File: src/rtl/ro_sensor_pkg.sv
// Shared defaults and averaging FSM encoding for the ring-oscillator sensor monitor.
package ro_sensor_pkg;
  localparam int unsigned WIDTH_DEF      = 64;
  localparam int unsigned FIFO_DEPTH_DEF = 8;
  localparam int unsigned AVG_LOG2_DEF   = 3;
  localparam int unsigned ALARM_HITS_DEF = 2;

  typedef logic [1:0] avg_state_t;
  localparam avg_state_t ST_IDLE    = 2'd0;
  localparam avg_state_t ST_ACCUM   = 2'd1;
  localparam avg_state_t ST_PUBLISH = 2'd2;
endpackage

File: src/rtl/ro_sensor_monitor_if.sv
// Sample input and FIFO output stream of the monitor; master is the monitor side.
interface ro_sensor_monitor_if #(
  parameter int unsigned width_size = ro_sensor_pkg::WIDTH_DEF
);
  logic [width_size-1:0] ro_meas_count;
  logic                  sample_valid;
  logic [width_size-1:0] out_count;
  logic                  out_valid;
  logic                  out_ready;

  modport master (input ro_meas_count, sample_valid, out_ready, output out_count, out_valid);
  modport slave  (output ro_meas_count, sample_valid, out_ready, input out_count, out_valid);
endinterface

File: src/rtl/ro_sample_fifo.sv
// Power-of-two sample FIFO; head visible one cycle after push, reads zero when empty.
// Push while full is refused unless a pop happens in the same cycle; flush empties it.
module ro_sample_fifo #(
  parameter int unsigned width = 64,
  parameter int unsigned depth = 8
) (
  input  logic             clk,
  input  logic             rst,
  input  logic             flush,
  input  logic             push,
  input  logic [width-1:0] push_dat,
  input  logic             pop,
  output logic [width-1:0] pop_dat,
  output logic             full,
  output logic             empty
);
  localparam int unsigned aw = $clog2(depth);
  localparam logic [aw:0] cnt_full = (aw + 1)'(depth);

  logic [width-1:0] mem [depth];
  logic [aw-1:0]    wr_ptr, rd_ptr;
  logic [aw:0]      count;
  logic             do_push, do_pop;

  assign full    = (count == cnt_full);
  assign empty   = (count == '0);
  assign do_pop  = pop && !empty;
  assign do_push = push && (!full || do_pop);
  assign pop_dat = empty ? '0 : mem[rd_ptr];

  always_ff @(posedge clk or posedge rst) begin
    if (rst) begin
      wr_ptr <= '0;
      rd_ptr <= '0;
      count  <= '0;
    end else if (flush) begin
      wr_ptr <= '0;
      rd_ptr <= '0;
      count  <= '0;
    end else begin
      if (do_push) wr_ptr <= wr_ptr + aw'(1);
      if (do_pop)  rd_ptr <= rd_ptr + aw'(1);
      count <= count + {{aw{1'b0}}, do_push} - {{aw{1'b0}}, do_pop};
    end
  end

  always_ff @(posedge clk) begin
    if (do_push && !flush) mem[wr_ptr] <= push_dat;
  end
endmodule

File: src/rtl/ro_sensor_monitor.sv
// RO sensor monitor: min/max/windowed average, range alarm and a sample FIFO.
// Stats update one cycle after an accepted sample; a full FIFO drops samples and flags overflow.
module ro_sensor_monitor #(
  parameter int unsigned width_size = ro_sensor_pkg::WIDTH_DEF,
  parameter int unsigned fifo_depth = ro_sensor_pkg::FIFO_DEPTH_DEF,
  parameter int unsigned avg_log2   = ro_sensor_pkg::AVG_LOG2_DEF,
  parameter int unsigned alarm_hits = ro_sensor_pkg::ALARM_HITS_DEF
) (
  input  logic                  clk,
  input  logic                  rst,
  ro_sensor_monitor_if.master   mon,
  input  logic                  clear,
  input  logic [width_size-1:0] th_low,
  input  logic [width_size-1:0] th_high,
  input  logic                  alarm_en,
  output logic [width_size-1:0] min_count,
  output logic [width_size-1:0] max_count,
  output logic [width_size-1:0] avg_count,
  output logic                  avg_valid,
  output logic                  alarm,
  output logic                  alarm_sticky,
  output logic                  overflow,
  output logic [31:0]           sample_total
);
  import ro_sensor_pkg::*;

  localparam int unsigned sum_w = width_size + avg_log2;
  localparam int unsigned cnt_w = avg_log2 + 1;
  localparam int unsigned hit_w = $clog2(alarm_hits + 1);
  localparam logic [cnt_w-1:0] win_last = cnt_w'(1 << avg_log2);
  localparam logic [hit_w-1:0] hit_max  = hit_w'(alarm_hits);

  avg_state_t            state;
  logic [sum_w-1:0]      sum, next_sum;
  logic [cnt_w-1:0]      win_cnt, next_cnt;
  logic [hit_w-1:0]      hit_cnt, next_hit;
  logic [width_size-1:0] sample, fifo_head;
  logic                  accept, out_of_range, fifo_full, fifo_empty, fifo_pop;

  assign sample       = mon.ro_meas_count;
  assign accept       = mon.sample_valid && !clear;
  assign out_of_range = (sample < th_low) || (sample > th_high);
  assign fifo_pop     = !fifo_empty && mon.out_ready;
  assign mon.out_valid = !fifo_empty;
  assign mon.out_count = fifo_head;
  assign avg_valid    = (state == ST_PUBLISH);

  // Outside ACCUM an accepted sample always opens a fresh window.
  always_comb begin
    next_sum = sum_w'(sample);
    next_cnt = cnt_w'(1);
    if (state == ST_ACCUM) begin
      next_sum = sum + sum_w'(sample);
      next_cnt = win_cnt + cnt_w'(1);
    end
  end

  always_comb begin
    next_hit = hit_cnt;
    if (!alarm_en) begin
      next_hit = '0;
    end else if (accept) begin
      if (!out_of_range)         next_hit = '0;
      else if (hit_cnt != hit_max) next_hit = hit_cnt + hit_w'(1);
    end
  end

  always_ff @(posedge clk or posedge rst) begin
    if (rst) begin
      state        <= ST_IDLE;
      sum          <= '0;
      win_cnt      <= '0;
      hit_cnt      <= '0;
      min_count    <= '1;
      max_count    <= '0;
      avg_count    <= '0;
      alarm        <= 1'b0;
      alarm_sticky <= 1'b0;
      overflow     <= 1'b0;
      sample_total <= '0;
    end else if (clear) begin
      state        <= ST_IDLE;
      sum          <= '0;
      win_cnt      <= '0;
      hit_cnt      <= '0;
      min_count    <= '1;
      max_count    <= '0;
      avg_count    <= '0;
      alarm        <= 1'b0;
      alarm_sticky <= 1'b0;
      overflow     <= 1'b0;
      sample_total <= '0;
    end else begin
      hit_cnt <= next_hit;
      alarm   <= (next_hit >= hit_max);
      if (next_hit >= hit_max) alarm_sticky <= 1'b1;
      if (accept && fifo_full && !fifo_pop) overflow <= 1'b1;
      if (accept) begin
        sample_total <= sample_total + 32'd1;
        if (sample < min_count) min_count <= sample;
        if (sample > max_count) max_count <= sample;
        sum     <= next_sum;
        win_cnt <= next_cnt;
        if (next_cnt == win_last) begin
          state     <= ST_PUBLISH;
          avg_count <= width_size'(next_sum >> avg_log2);
        end else begin
          state <= ST_ACCUM;
        end
      end else if (state == ST_PUBLISH) begin
        state <= ST_IDLE;
      end
    end
  end

  ro_sample_fifo #(.width(width_size), .depth(fifo_depth)) u_fifo (
    .clk      (clk),
    .rst      (rst),
    .flush    (clear),
    .push     (accept),
    .push_dat (sample),
    .pop      (fifo_pop),
    .pop_dat  (fifo_head),
    .full     (fifo_full),
    .empty    (fifo_empty)
  );
endmodule
File: src/flat_wrapper.sv
// flat-port wrapper written by rule: the top's interface ports become plain ports
module ro_sensor_monitor_flat import ro_sensor_pkg::*;
#(
  parameter int unsigned width_size = ro_sensor_pkg::WIDTH_DEF,
  parameter int unsigned fifo_depth = ro_sensor_pkg::FIFO_DEPTH_DEF,
  parameter int unsigned avg_log2   = ro_sensor_pkg::AVG_LOG2_DEF,
  parameter int unsigned alarm_hits = ro_sensor_pkg::ALARM_HITS_DEF
)
  (clk, rst, clear, th_low, th_high, alarm_en, min_count, max_count, avg_count, avg_valid, alarm, alarm_sticky, overflow, sample_total, mon_ro_meas_count, mon_sample_valid, mon_out_ready, mon_out_count, mon_out_valid);
  ro_sensor_monitor_if #(.width_size(width_size)) mon_i ();
  input  logic clk;
  input  logic rst;
  input  logic clear;
  input  logic [width_size-1:0] th_low;
  input  logic [width_size-1:0] th_high;
  input  logic alarm_en;
  output logic [width_size-1:0] min_count;
  output logic [width_size-1:0] max_count;
  output logic [width_size-1:0] avg_count;
  output logic avg_valid;
  output logic alarm;
  output logic alarm_sticky;
  output logic overflow;
  output logic [31:0] sample_total;
  input wire logic [$bits(mon_i.ro_meas_count)-1:0] mon_ro_meas_count;
  input wire logic [$bits(mon_i.sample_valid)-1:0] mon_sample_valid;
  input wire logic [$bits(mon_i.out_ready)-1:0] mon_out_ready;
  output wire logic [$bits(mon_i.out_count)-1:0] mon_out_count;
  output wire logic [$bits(mon_i.out_valid)-1:0] mon_out_valid;
  assign mon_i.ro_meas_count = mon_ro_meas_count;
  assign mon_i.sample_valid = mon_sample_valid;
  assign mon_i.out_ready = mon_out_ready;
  assign mon_out_count = mon_i.out_count;
  assign mon_out_valid = mon_i.out_valid;
  ro_sensor_monitor #(.width_size(width_size), .fifo_depth(fifo_depth), .avg_log2(avg_log2), .alarm_hits(alarm_hits)) u_core (.clk(clk), .rst(rst), .mon(mon_i), .clear(clear), .th_low(th_low), .th_high(th_high), .alarm_en(alarm_en), .min_count(min_count), .max_count(max_count), .avg_count(avg_count), .avg_valid(avg_valid), .alarm(alarm), .alarm_sticky(alarm_sticky), .overflow(overflow), .sample_total(sample_total));
endmodule
File: config.mk
export PLATFORM = asap7
export DESIGN_NAME = ro_sensor_monitor_flat
export DESIGN_NICKNAME = d
export VERILOG_FILES = /design/src/rtl/ro_sensor_pkg.sv /design/src/rtl/ro_sensor_monitor_if.sv /design/src/rtl/ro_sample_fifo.sv /design/src/rtl/ro_sensor_monitor.sv /design/src/flat_wrapper.sv
export SDC_FILE = /design/constraint.sdc
export NUM_CORES = 2
export LEC_CHECK = 0
export BUFFER_PORTS_ARGS = -buffer_cell BUFx2_ASAP7_75t_R
export CAP_MARGIN = 20
export CORE_ASPECT_RATIO = 1.25
export CORE_UTILIZATION = 30
export CORNER = BC
export CTS_CLUSTER_DIAMETER = 20
export DETAILED_ROUTE_END_ITERATION = 8
export HOLD_SLACK_MARGIN = 12.0
export PLACE_DENSITY = 0.6
export SKIP_CTS_REPAIR_TIMING = 1
export SLEW_MARGIN = 20
export SYNTH_ARGS = -nofsm -noshare
export SYNTH_HDL_FRONTEND = slang
export SYNTH_SLANG_ARGS = --single-unit
File: constraint.sdc
# times in ps, capacitances in fF
create_clock -name clk -period 1190 [get_ports clk]
set_clock_uncertainty 5 [all_clocks]
set_input_delay 238 -clock clk [delete_from_list [all_inputs] [get_ports clk]]
set_output_delay 238 -clock clk [all_outputs]
set_load 2 [all_outputs]
File: asap7_excerpts/config.mk
# From asap7/config.mk (excerpt)
# The design's config.mk overrides what is set with ?=.
export DONT_USE_CELLS          = *x1p*_ASAP7* *xp*_ASAP7*
export DONT_USE_CELLS          += SDF* ICG*
export MIN_ROUTING_LAYER       ?= M2
export MIN_CLK_ROUTING_LAYER   ?= M4
export MAX_ROUTING_LAYER       ?= M7
File: asap7_excerpts/tech.lef
# From asap7/lef/asap7_tech_1x_201209.lef (excerpt)
LAYER M1
  TYPE ROUTING ;
  DIRECTION VERTICAL ;
  PITCH 0.036 ;
  WIDTH 0.018 ;
END M1
LAYER M2
  TYPE ROUTING ;
  DIRECTION HORIZONTAL ;
  WIDTH 0.018 ;
  PITCH 0.045 0.036 ;
END M2
LAYER M3
  TYPE ROUTING ;
  DIRECTION VERTICAL ;
  PITCH 0.036 ;
  WIDTH 0.018 ;
END M3
LAYER M4
  TYPE ROUTING ;
  DIRECTION HORIZONTAL ;
  PITCH 0.048 ;
  WIDTH 0.024 ;
END M4
LAYER M5
  TYPE ROUTING ;
  DIRECTION VERTICAL ;
  PITCH 0.048 ;
  WIDTH 0.024 ;
END M5
LAYER M6
  TYPE ROUTING ;
  DIRECTION HORIZONTAL ;
  PITCH 0.064 ;
  WIDTH 0.032 ;
END M6
LAYER M7
  TYPE ROUTING ;
  DIRECTION VERTICAL ;
  PITCH 0.064 ;
  WIDTH 0.032 ;
  TYPE ROUTING ;
  DIRECTION VERTICAL ;
END M7
# From asap7/lef/asap7sc7p5t_28_R_1x_220121a.lef (excerpt)
SITE asap7sc7p5t
  CLASS CORE ;
  SIZE 0.054 BY 0.270 ;
END asap7sc7p5t
File: asap7_excerpts/setRC.tcl
# From asap7/setRC.tcl (excerpt)
# Resistance in kohm and capacitance in fF, per um of wire. Final timing uses extracted values instead.
set_layer_rc -layer M2 -resistance 4.62311E-02 -capacitance 1.84542E-01
set_layer_rc -layer M3 -resistance 3.63251E-02 -capacitance 1.53955E-01
set_layer_rc -layer M4 -resistance 2.03083E-02 -capacitance 1.89434E-01
set_layer_rc -layer M5 -resistance 1.93005E-02 -capacitance 1.71593E-01
set_layer_rc -layer M6 -resistance 1.18619E-02 -capacitance 1.76146E-01
set_layer_rc -layer M7 -resistance 1.25311E-02 -capacitance 1.47030E-01
set_wire_rc -signal -resistance 3.23151E-02 -capacitance 1.73323E-01
set_wire_rc -clock -resistance 5.13971E-02 -capacitance 1.44549E-01
File: asap7_excerpts/cells.lib
/* Parts of the Liberty data used for synthesis and timing (excerpt, values as in the source).
   Cells: for some kinds of gate, the type with the most total area after synthesis. It also covers
   part of the worst setup path after synthesis. Delay tables are given for some arcs of that path.
   All files have the units and conditions of the first. Other cells, attributes and tables are
   omitted. */
/* asap7/lib/NLDM/asap7sc7p5t_AO_RVT_FF_nldm_211120.lib.gz */
library (asap7sc7p5t_AO_RVT_FF_nldm_211120) {
  delay_model : table_lookup;
  capacitive_load_unit (1,ff);
  leakage_power_unit : "1pW";
  time_unit : "1ps";
  voltage_unit : "1V";
  nom_temperature : 0;
  nom_voltage : 0.77;
  operating_conditions (PVT_0P77V_0C) {
    process : 1;
    temperature : 0;
    voltage : 0.77;
  }
  cell (AO21x1_ASAP7_75t_R) {
    area : 0.08748;
    leakage_power () {
      value : 82.0151;
    }
    pin (Y) {
      direction : output;
      function : "(A1 * A2) + (B)";
    }
    pin (A1) {
      direction : input;
      capacitance : 0.620008;
    }
    pin (A2) {
      direction : input;
      capacitance : 0.634173;
    }
    pin (B) {
      direction : input;
      capacitance : 0.634463;
    }
  }
}
/* asap7/lib/NLDM/asap7sc7p5t_INVBUF_RVT_FF_nldm_220122.lib.gz */
library (asap7sc7p5t_INVBUF_RVT_FF_nldm_211120) {
  lu_table_template (delay_template_7x7_x1) {
    variable_1 : input_net_transition;
    variable_2 : total_output_net_capacitance;
  }
  cell (INVx2_ASAP7_75t_R) {
    area : 0.05832;
    pin (Y) {
      direction : output;
      function : "!A";
      timing () {
        related_pin : "A";
        timing_sense : negative_unate;
        timing_type : combinational;
        cell_fall (delay_template_7x7_x1) {
          index_1 ("5, 10, 20, 40, 80, 160, 320");
          index_2 ("1.44, 2.88, 5.76, 11.52, 23.04, 46.08, 92.16");
          values ( \
            "4.47426, 6.20442, 9.5891, 16.3103, 29.6125, 56.3383, 109.688", \
            "5.5889, 7.70026, 11.1566, 17.8942, 31.1912, 57.9566, 111.218", \
            "7.02784, 9.84565, 14.151, 21.0103, 34.3626, 60.9401, 114.352", \
            "8.81972, 12.6278, 18.3764, 26.9845, 40.8532, 67.3162, 120.692", \
            "10.8972, 15.9492, 23.5895, 35.3561, 52.8341, 80.2448, 133.61", \
            "13.0908, 19.7824, 30.0078, 45.5245, 69.041, 104.484, 160.105", \
            "14.6247, 23.7224, 37.5652, 58.4144, 90.0868, 136.842, 207.862" \
          );
        }
      }
    }
    pin (A) {
      direction : input;
      capacitance : 1.32045;
    }
  }
}
/* asap7/lib/NLDM/asap7sc7p5t_SIMPLE_RVT_FF_nldm_211120.lib.gz */
library (asap7sc7p5t_SIMPLE_RVT_FF_nldm_250407) {
  lu_table_template (delay_template_7x7) {
    variable_1 : input_net_transition;
    variable_2 : total_output_net_capacitance;
  }
  cell (NOR2x1_ASAP7_75t_R) {
    area : 0.08748;
    cell_leakage_power : 45.8729;
    leakage_power () {
      value : 45.8729;
    }
    pin (Y) {
      direction : output;
      function : "(!A * !B)";
    }
    pin (A) {
      direction : input;
      capacitance : 1.08944;
    }
    pin (B) {
      direction : input;
      capacitance : 1.10419;
    }
  }
  cell (OR2x2_ASAP7_75t_R) {
    area : 0.08748;
    pin (Y) {
      direction : output;
      function : "(A) + (B)";
      timing () {
        related_pin : "B";
        timing_sense : positive_unate;
        timing_type : combinational;
        cell_fall (delay_template_7x7) {
          index_1 ("5, 10, 20, 40, 80, 160, 320");
          index_2 ("1.44, 2.88, 5.76, 11.52, 23.04, 46.08, 92.16");
          values ( \
            "16.225, 18.6723, 22.7741, 29.9902, 43.6245, 70.4818, 124.008", \
            "17.7157, 20.1673, 24.2669, 31.485, 45.1278, 71.9987, 125.53", \
            "20.7449, 23.1828, 27.2918, 34.5244, 48.1613, 75.0262, 128.562", \
            "25.3558, 27.8826, 32.067, 39.4018, 53.0628, 79.912, 133.431", \
            "31.7211, 34.3749, 38.662, 46.0449, 59.873, 86.7579, 140.292", \
            "40.5492, 43.4688, 47.965, 55.4839, 69.2089, 96.2105, 149.902", \
            "53.1257, 56.3535, 61.3534, 69.1992, 83.0302, 109.82, 163.451" \
          );
        }
      }
    }
    pin (A) {
      direction : input;
      capacitance : 0.574119;
    }
    pin (B) {
      direction : input;
      capacitance : 0.572042;
    }
  }
  cell (XNOR2x1_ASAP7_75t_R) {
    area : 0.17496;
    pin (Y) {
      direction : output;
      function : "(A * B) + (!A * !B)";
      timing () {
        related_pin : "B";
        timing_sense : non_unate;
        timing_type : combinational;
        cell_rise (delay_template_7x7) {
          index_1 ("5, 10, 20, 40, 80, 160, 320");
          index_2 ("0.72, 1.44, 2.88, 5.76, 11.52, 23.04, 46.08");
          values ( \
            "7.48955, 9.42992, 13.1912, 20.5606, 35.1665, 64.327, 122.584", \
            "8.69749, 10.626, 14.3929, 21.7887, 36.4105, 65.5635, 123.844", \
            "10.4827, 12.7339, 16.782, 24.187, 38.8596, 68.0303, 126.346", \
            "13.1471, 15.8437, 20.5617, 28.8471, 43.7112, 72.9112, 131.223", \
            "17.0647, 20.4156, 26.1903, 36.0884, 52.9014, 82.6742, 141.003", \
            "23.2177, 27.3522, 34.4944, 46.808, 66.8938, 101.004, 160.736", \
            "32.6497, 38.0876, 47.2901, 62.5635, 87.5743, 128.546, 197.043" \
          );
        }
      }
    }
    pin (A) {
      direction : input;
      capacitance : 1.68122;
    }
    pin (B) {
      direction : input;
      capacitance : 1.69924;
    }
  }
}
/* asap7/lib/NLDM/asap7sc7p5t_SEQ_RVT_FF_nldm_220123.lib */
library (asap7sc7p5t_SEQ_RVT_FF_nldm_220123) {
  cell (DFFHQNx1_ASAP7_75t_R) {
    area : 0.2916;
    leakage_power () {
      value : 150.698;
    }
    pin (QN) {
      direction : output;
      function : "IQN";
    }
    pin (CLK) {
      direction : input;
      capacitance : 0.52201;
    }
    pin (D) {
      direction : input;
      capacitance : 0.62135;
    }
    ff (IQN,IQNN) {
      clocked_on : "CLK";
      next_state : "!D";
    }
  }
}
# Cells and area after synthesis, for the excerpt's cell types
# synth_cell_usage
lib_cell	n	area_um2
DFFHQNx1	512	149.299
AO21x1	681	59.574
NOR2x1	619	54.150
OR2x2	39	3.412
XNOR2x1	1	0.175
INVx2	1	0.058
other types (38)	4186	483.589
all cells	6039	750.258

# Cell delays on the worst setup path before layout
# No wires, ideal clock.
# synth_launch
kind	input-to-reg
port_arrival_ps	238.0
# synth_path_arcs
lib_cell	pins	edge_in_out	input_transition_ps	fanout	load_fF	cell_delay_ps
INVx2	A to Y	rise to fall	0.0	10	6.10	8.4
OR5x1	D to Y	fall to fall	15.4	4	2.77	40.8
OR2x2	B to Y	fall to fall	22.2	5	3.89	25.1
OR3x1	C to Y	fall to fall	14.3	1	0.52	20.7
OR5x1	D to Y	fall to fall	8.2	5	3.88	42.9
OR4x1	D to Y	fall to fall	27.5	3	2.25	34.2
OR2x2	B to Y	fall to fall	17.9	1	1.33	19.9
BUFx6f	A to Y	fall to fall	8.1	8	6.31	14.6
OR4x1	C to Y	fall to fall	8.8	6	4.44	37.5
OR5x1	E to Y	fall to fall	28.1	2	2.13	40.4
XNOR2x1	B to Y	fall to rise	19.1	1	1.09	11.4
AND2x4	B to Y	rise to rise	16.4	1	0.62	15.2
# synth_path_end
arrival_ps	549.3
required_time_ps	1170.4
path_slack_ps	621.2

==> metrics.cfg <==
[die]
fp.dieH_um = 57.9
floorplan.rows = 206
die_area_um2 = 2710
initial_core_util_pct = 30.2
ios = 491
core_area_um2 = 2480
die-width_um = 46.7

[critical_path]
critPathLaunchType = flop
crit_top_cell = BUFx6f
path_cells = BUFx6f, BUFx6f, BUFx16f, OA211x2, OR3x1, AND3x1, BUFx2
critPathKind = reg -> out
crit_buf_inv = 4
cp.arrival_ps = 425
cpLargestDelayFamily = buffers and inverters
slowest_stage = OA211x2
cp_max_fo = 84
cp.required_ps = 947
end_kind = primary output
slowest_delay_ps = 47

[clocking]
clk_latency_ps = 77
cts.root.buffer_cell = BUFx16f
cts_inserted_buffers = 42
clockBufferDepth = 3
clock_sinks = 823
clk_pin_slew_ps = 17
cts_tree = built
h-tree-depth = 2

[sta]
max_slew_margin_pct = 8.49
setup_viol = 0
fmax_mhz = 1500
worstMarginPinSlew_ps = 293
setup_ws_ps = 522
setup-tns-final_ps = 0
hold_violations = 0
finalCriticalPeriod_ps = 668
fin_crit_sh_pct = 56.1
rsz0062_at_grt = false
report.final.slew_viol_count = 0

[route]
vias_per_cell = 8.11
drcViolationCount = 0
wirelength_um = 22900
routedWlPerCell_um = 3.26
drt_iter0_markers = 1315
vias = 56900
first_pass_iters = 5
drtAntennaViolNets = 0

[global_route]
grt_pass1_wl_um = 32000
grt_usage_pct = 9.75
grt_remaining_overflow = 0
grt_max_degree = 131
grt_pass1_vias = 50100

[pwr]
finalPower_mw = 3.49
leakage_nw = 498
p_sw_mw = 1.19
power_density_nw_per_um2 = 4300
intPower_mw = 2.29
seq_power_share_pct = 36.2
sw_frac_of_total_pct = 34.2
ir_drop_mv = 1.79
p_clk_share_pct = 26.8
combPwrFrac_pct = 36.9

[hold_path]
hp-class = reg -> reg

[cells_and_area]
num-nets-final = 6668
antennaDiodeCount = 0
syn2layout_area_growth_pct = 8.27
drive_above_1_share_pct = 28.7

[placed_design]
dp_hpwl_um = 16400
place.gp.congestion = 0.609
numPortBuffers = 490
pre_cts_ws_ps = 510

[logic_synthesis]
synth_top_area_cell = DFFHQNx1
synthTopCellsByArea = DFFHQNx1, DFFASRHQNx1, AO21x1
yosysUniqueCellTypes = 44
yosys_warnings = 1
synth_most_common_cell = INVx1
synth.top_cell.area_share_pct = 19.9
synthArstFlopShare_pct = 37.8
synth_seq_cells = 823
synth_common_cells = INVx1, AO21x1, NOR2x1, DFFHQNx1, BUFx2
synth_area_um2 = 750
ys_seq_area_share_pct = 35.6
synthCells = 6039
ys.flop_type = DFFHQNx1
syn_avg_cell_area_um2 = 0.124

[job]
cap_violations = 0

[outcome]
status = complete, no violations

-- cell type report --
class	instances	area (um^2)
Clock buffer	51	19.9
Clock inverter	27	3.83
Fill cell	11500	1670
Inverter	693	30.4
Multi-Input combinational cell	4060	420
Sequential cell	823	267
Tap cell	516	15.0
Tie cell	311	13.6
Timing Repair Buffer	537	42.2
-- cells by family (layout without fill, tap and decap cells) --
logic type | count (synthesis) | after routing | share of synthesized area, %
xor+xnor | 278 | 278 | 5.94
other cells | 1 | 311 | 0.00583
compound gates | 1662 | 1662 | 24.2
simple gates | 2027 | 2027 | 24.0
buf+inv | 1155 | 1308 | 8.54
fa+ha+maj | 93 | 93 | 1.65
flops | 823 | 823 | 35.6
-- cell usage in the layout, fill, tap and decap left out, types with 319 or more instances in the layout --
cell      count
OR3x1       387
OA211x2     380
BUFx2       489
NAND2x1     393
AND2x2      319
AO21x1      681
INVx1       688
DFFHQNx1    512
NOR2x1      619
-- sequential cells by signal, summed over array words and instances, names as in the netlist, 2 cells and up --
signal and count:
u_core.win_cnt 4, u_core.sum 67, u_core.sample_total 32, u_core.min_count 64, u_core.u_fifo.rd_ptr 3, u_core.u_fifo.mem 512
u_core.u_fifo.wr_ptr 3, u_core.max_count 64, u_core.avg_count 64, u_core.u_fifo.count 4, u_core.state 2
-- power groups by stage --
stage / Sequential [mW] / Combinational (mW) / Clock, mW
floorplan: 1.28 / 1.04 / 0
global placement: 1.29 / 1.28 / 0
detailed placement: 1.29 / 1.29 / 0
CTS: 1.27 / 1.29 / 0.944
global route: 1.27 / 1.35 / 0.972
finish: 1.26 / 1.29 / 0.937
-- worst register-to-register path, stage by stage (launching register included) --
cell	delay, ps
DFFASRHQNx1	56
XOR2x2	31
OA211x2	21
AND4x1	29
AND4x1	28
NAND3x1	14
INVx1	19
AND4x1	33
AOI21x1	16
OA21x2	52
BUFx3	44
OR3x1	72
OAI21x1	7
-- routing by layer --
layer | vias up | track usage [%] | wire length (um)
M7 | - | 0 | 0
M6 | 0 | 0 | 0
M5 | 0 | 2.17 | 785
M4 | 470 | 3.53 | 2550
M3 | 3293 | 20.9 | 11500
M2 | 32300 | 20.6 | 8030
M1 | 20800 | - | -
-- final timing paths --
path / from / end / slack, ps / depth (start not counted)
worst min register to register: u_core.avg_count[15]$_DFFE_PP0P_ / u_core.avg_count[15]$_DFFE_PP0P_ / 42 / 2
min in group asynchronous: rst / u_core.max_count[36]$_DFFE_PP0P_ / 170 / 2
worst max-delay path: u_core.u_fifo.rd_ptr[0]$_DFFE_PP0P_ / mon_out_count[10] / 522 / 7
max in group asynchronous: rst / u_core.min_count[62]$_DFFE_PP1P_ / 779 / 5
worst min-delay path: u_core.avg_count[15]$_DFFE_PP0P_ / u_core.avg_count[15]$_DFFE_PP0P_ / 42 / 2
worst max register to register: u_core.max_count[55]$_DFFE_PP0P_ / u_core.max_count[34]$_DFFE_PP0P_ / 743 / 12
-- metrics by stage --
step / cell area, um^2 / utilization, % / hold WS, ps / std cells
after CTS: 811 / 32.6 / 41.6 / 7013
after global placement: 787 / 31.7 / 40.9 / 6934
final: 812 / 32.7 / 41.8 / 7018
after floorplan: 764 / - / 37.0 / 6349
after global routing: 812 / 32.7 / 42.2 / 7018
after detailed placement: 787 / 31.7 / 40.7 / 6935
(Power assumes the default switching activity.)
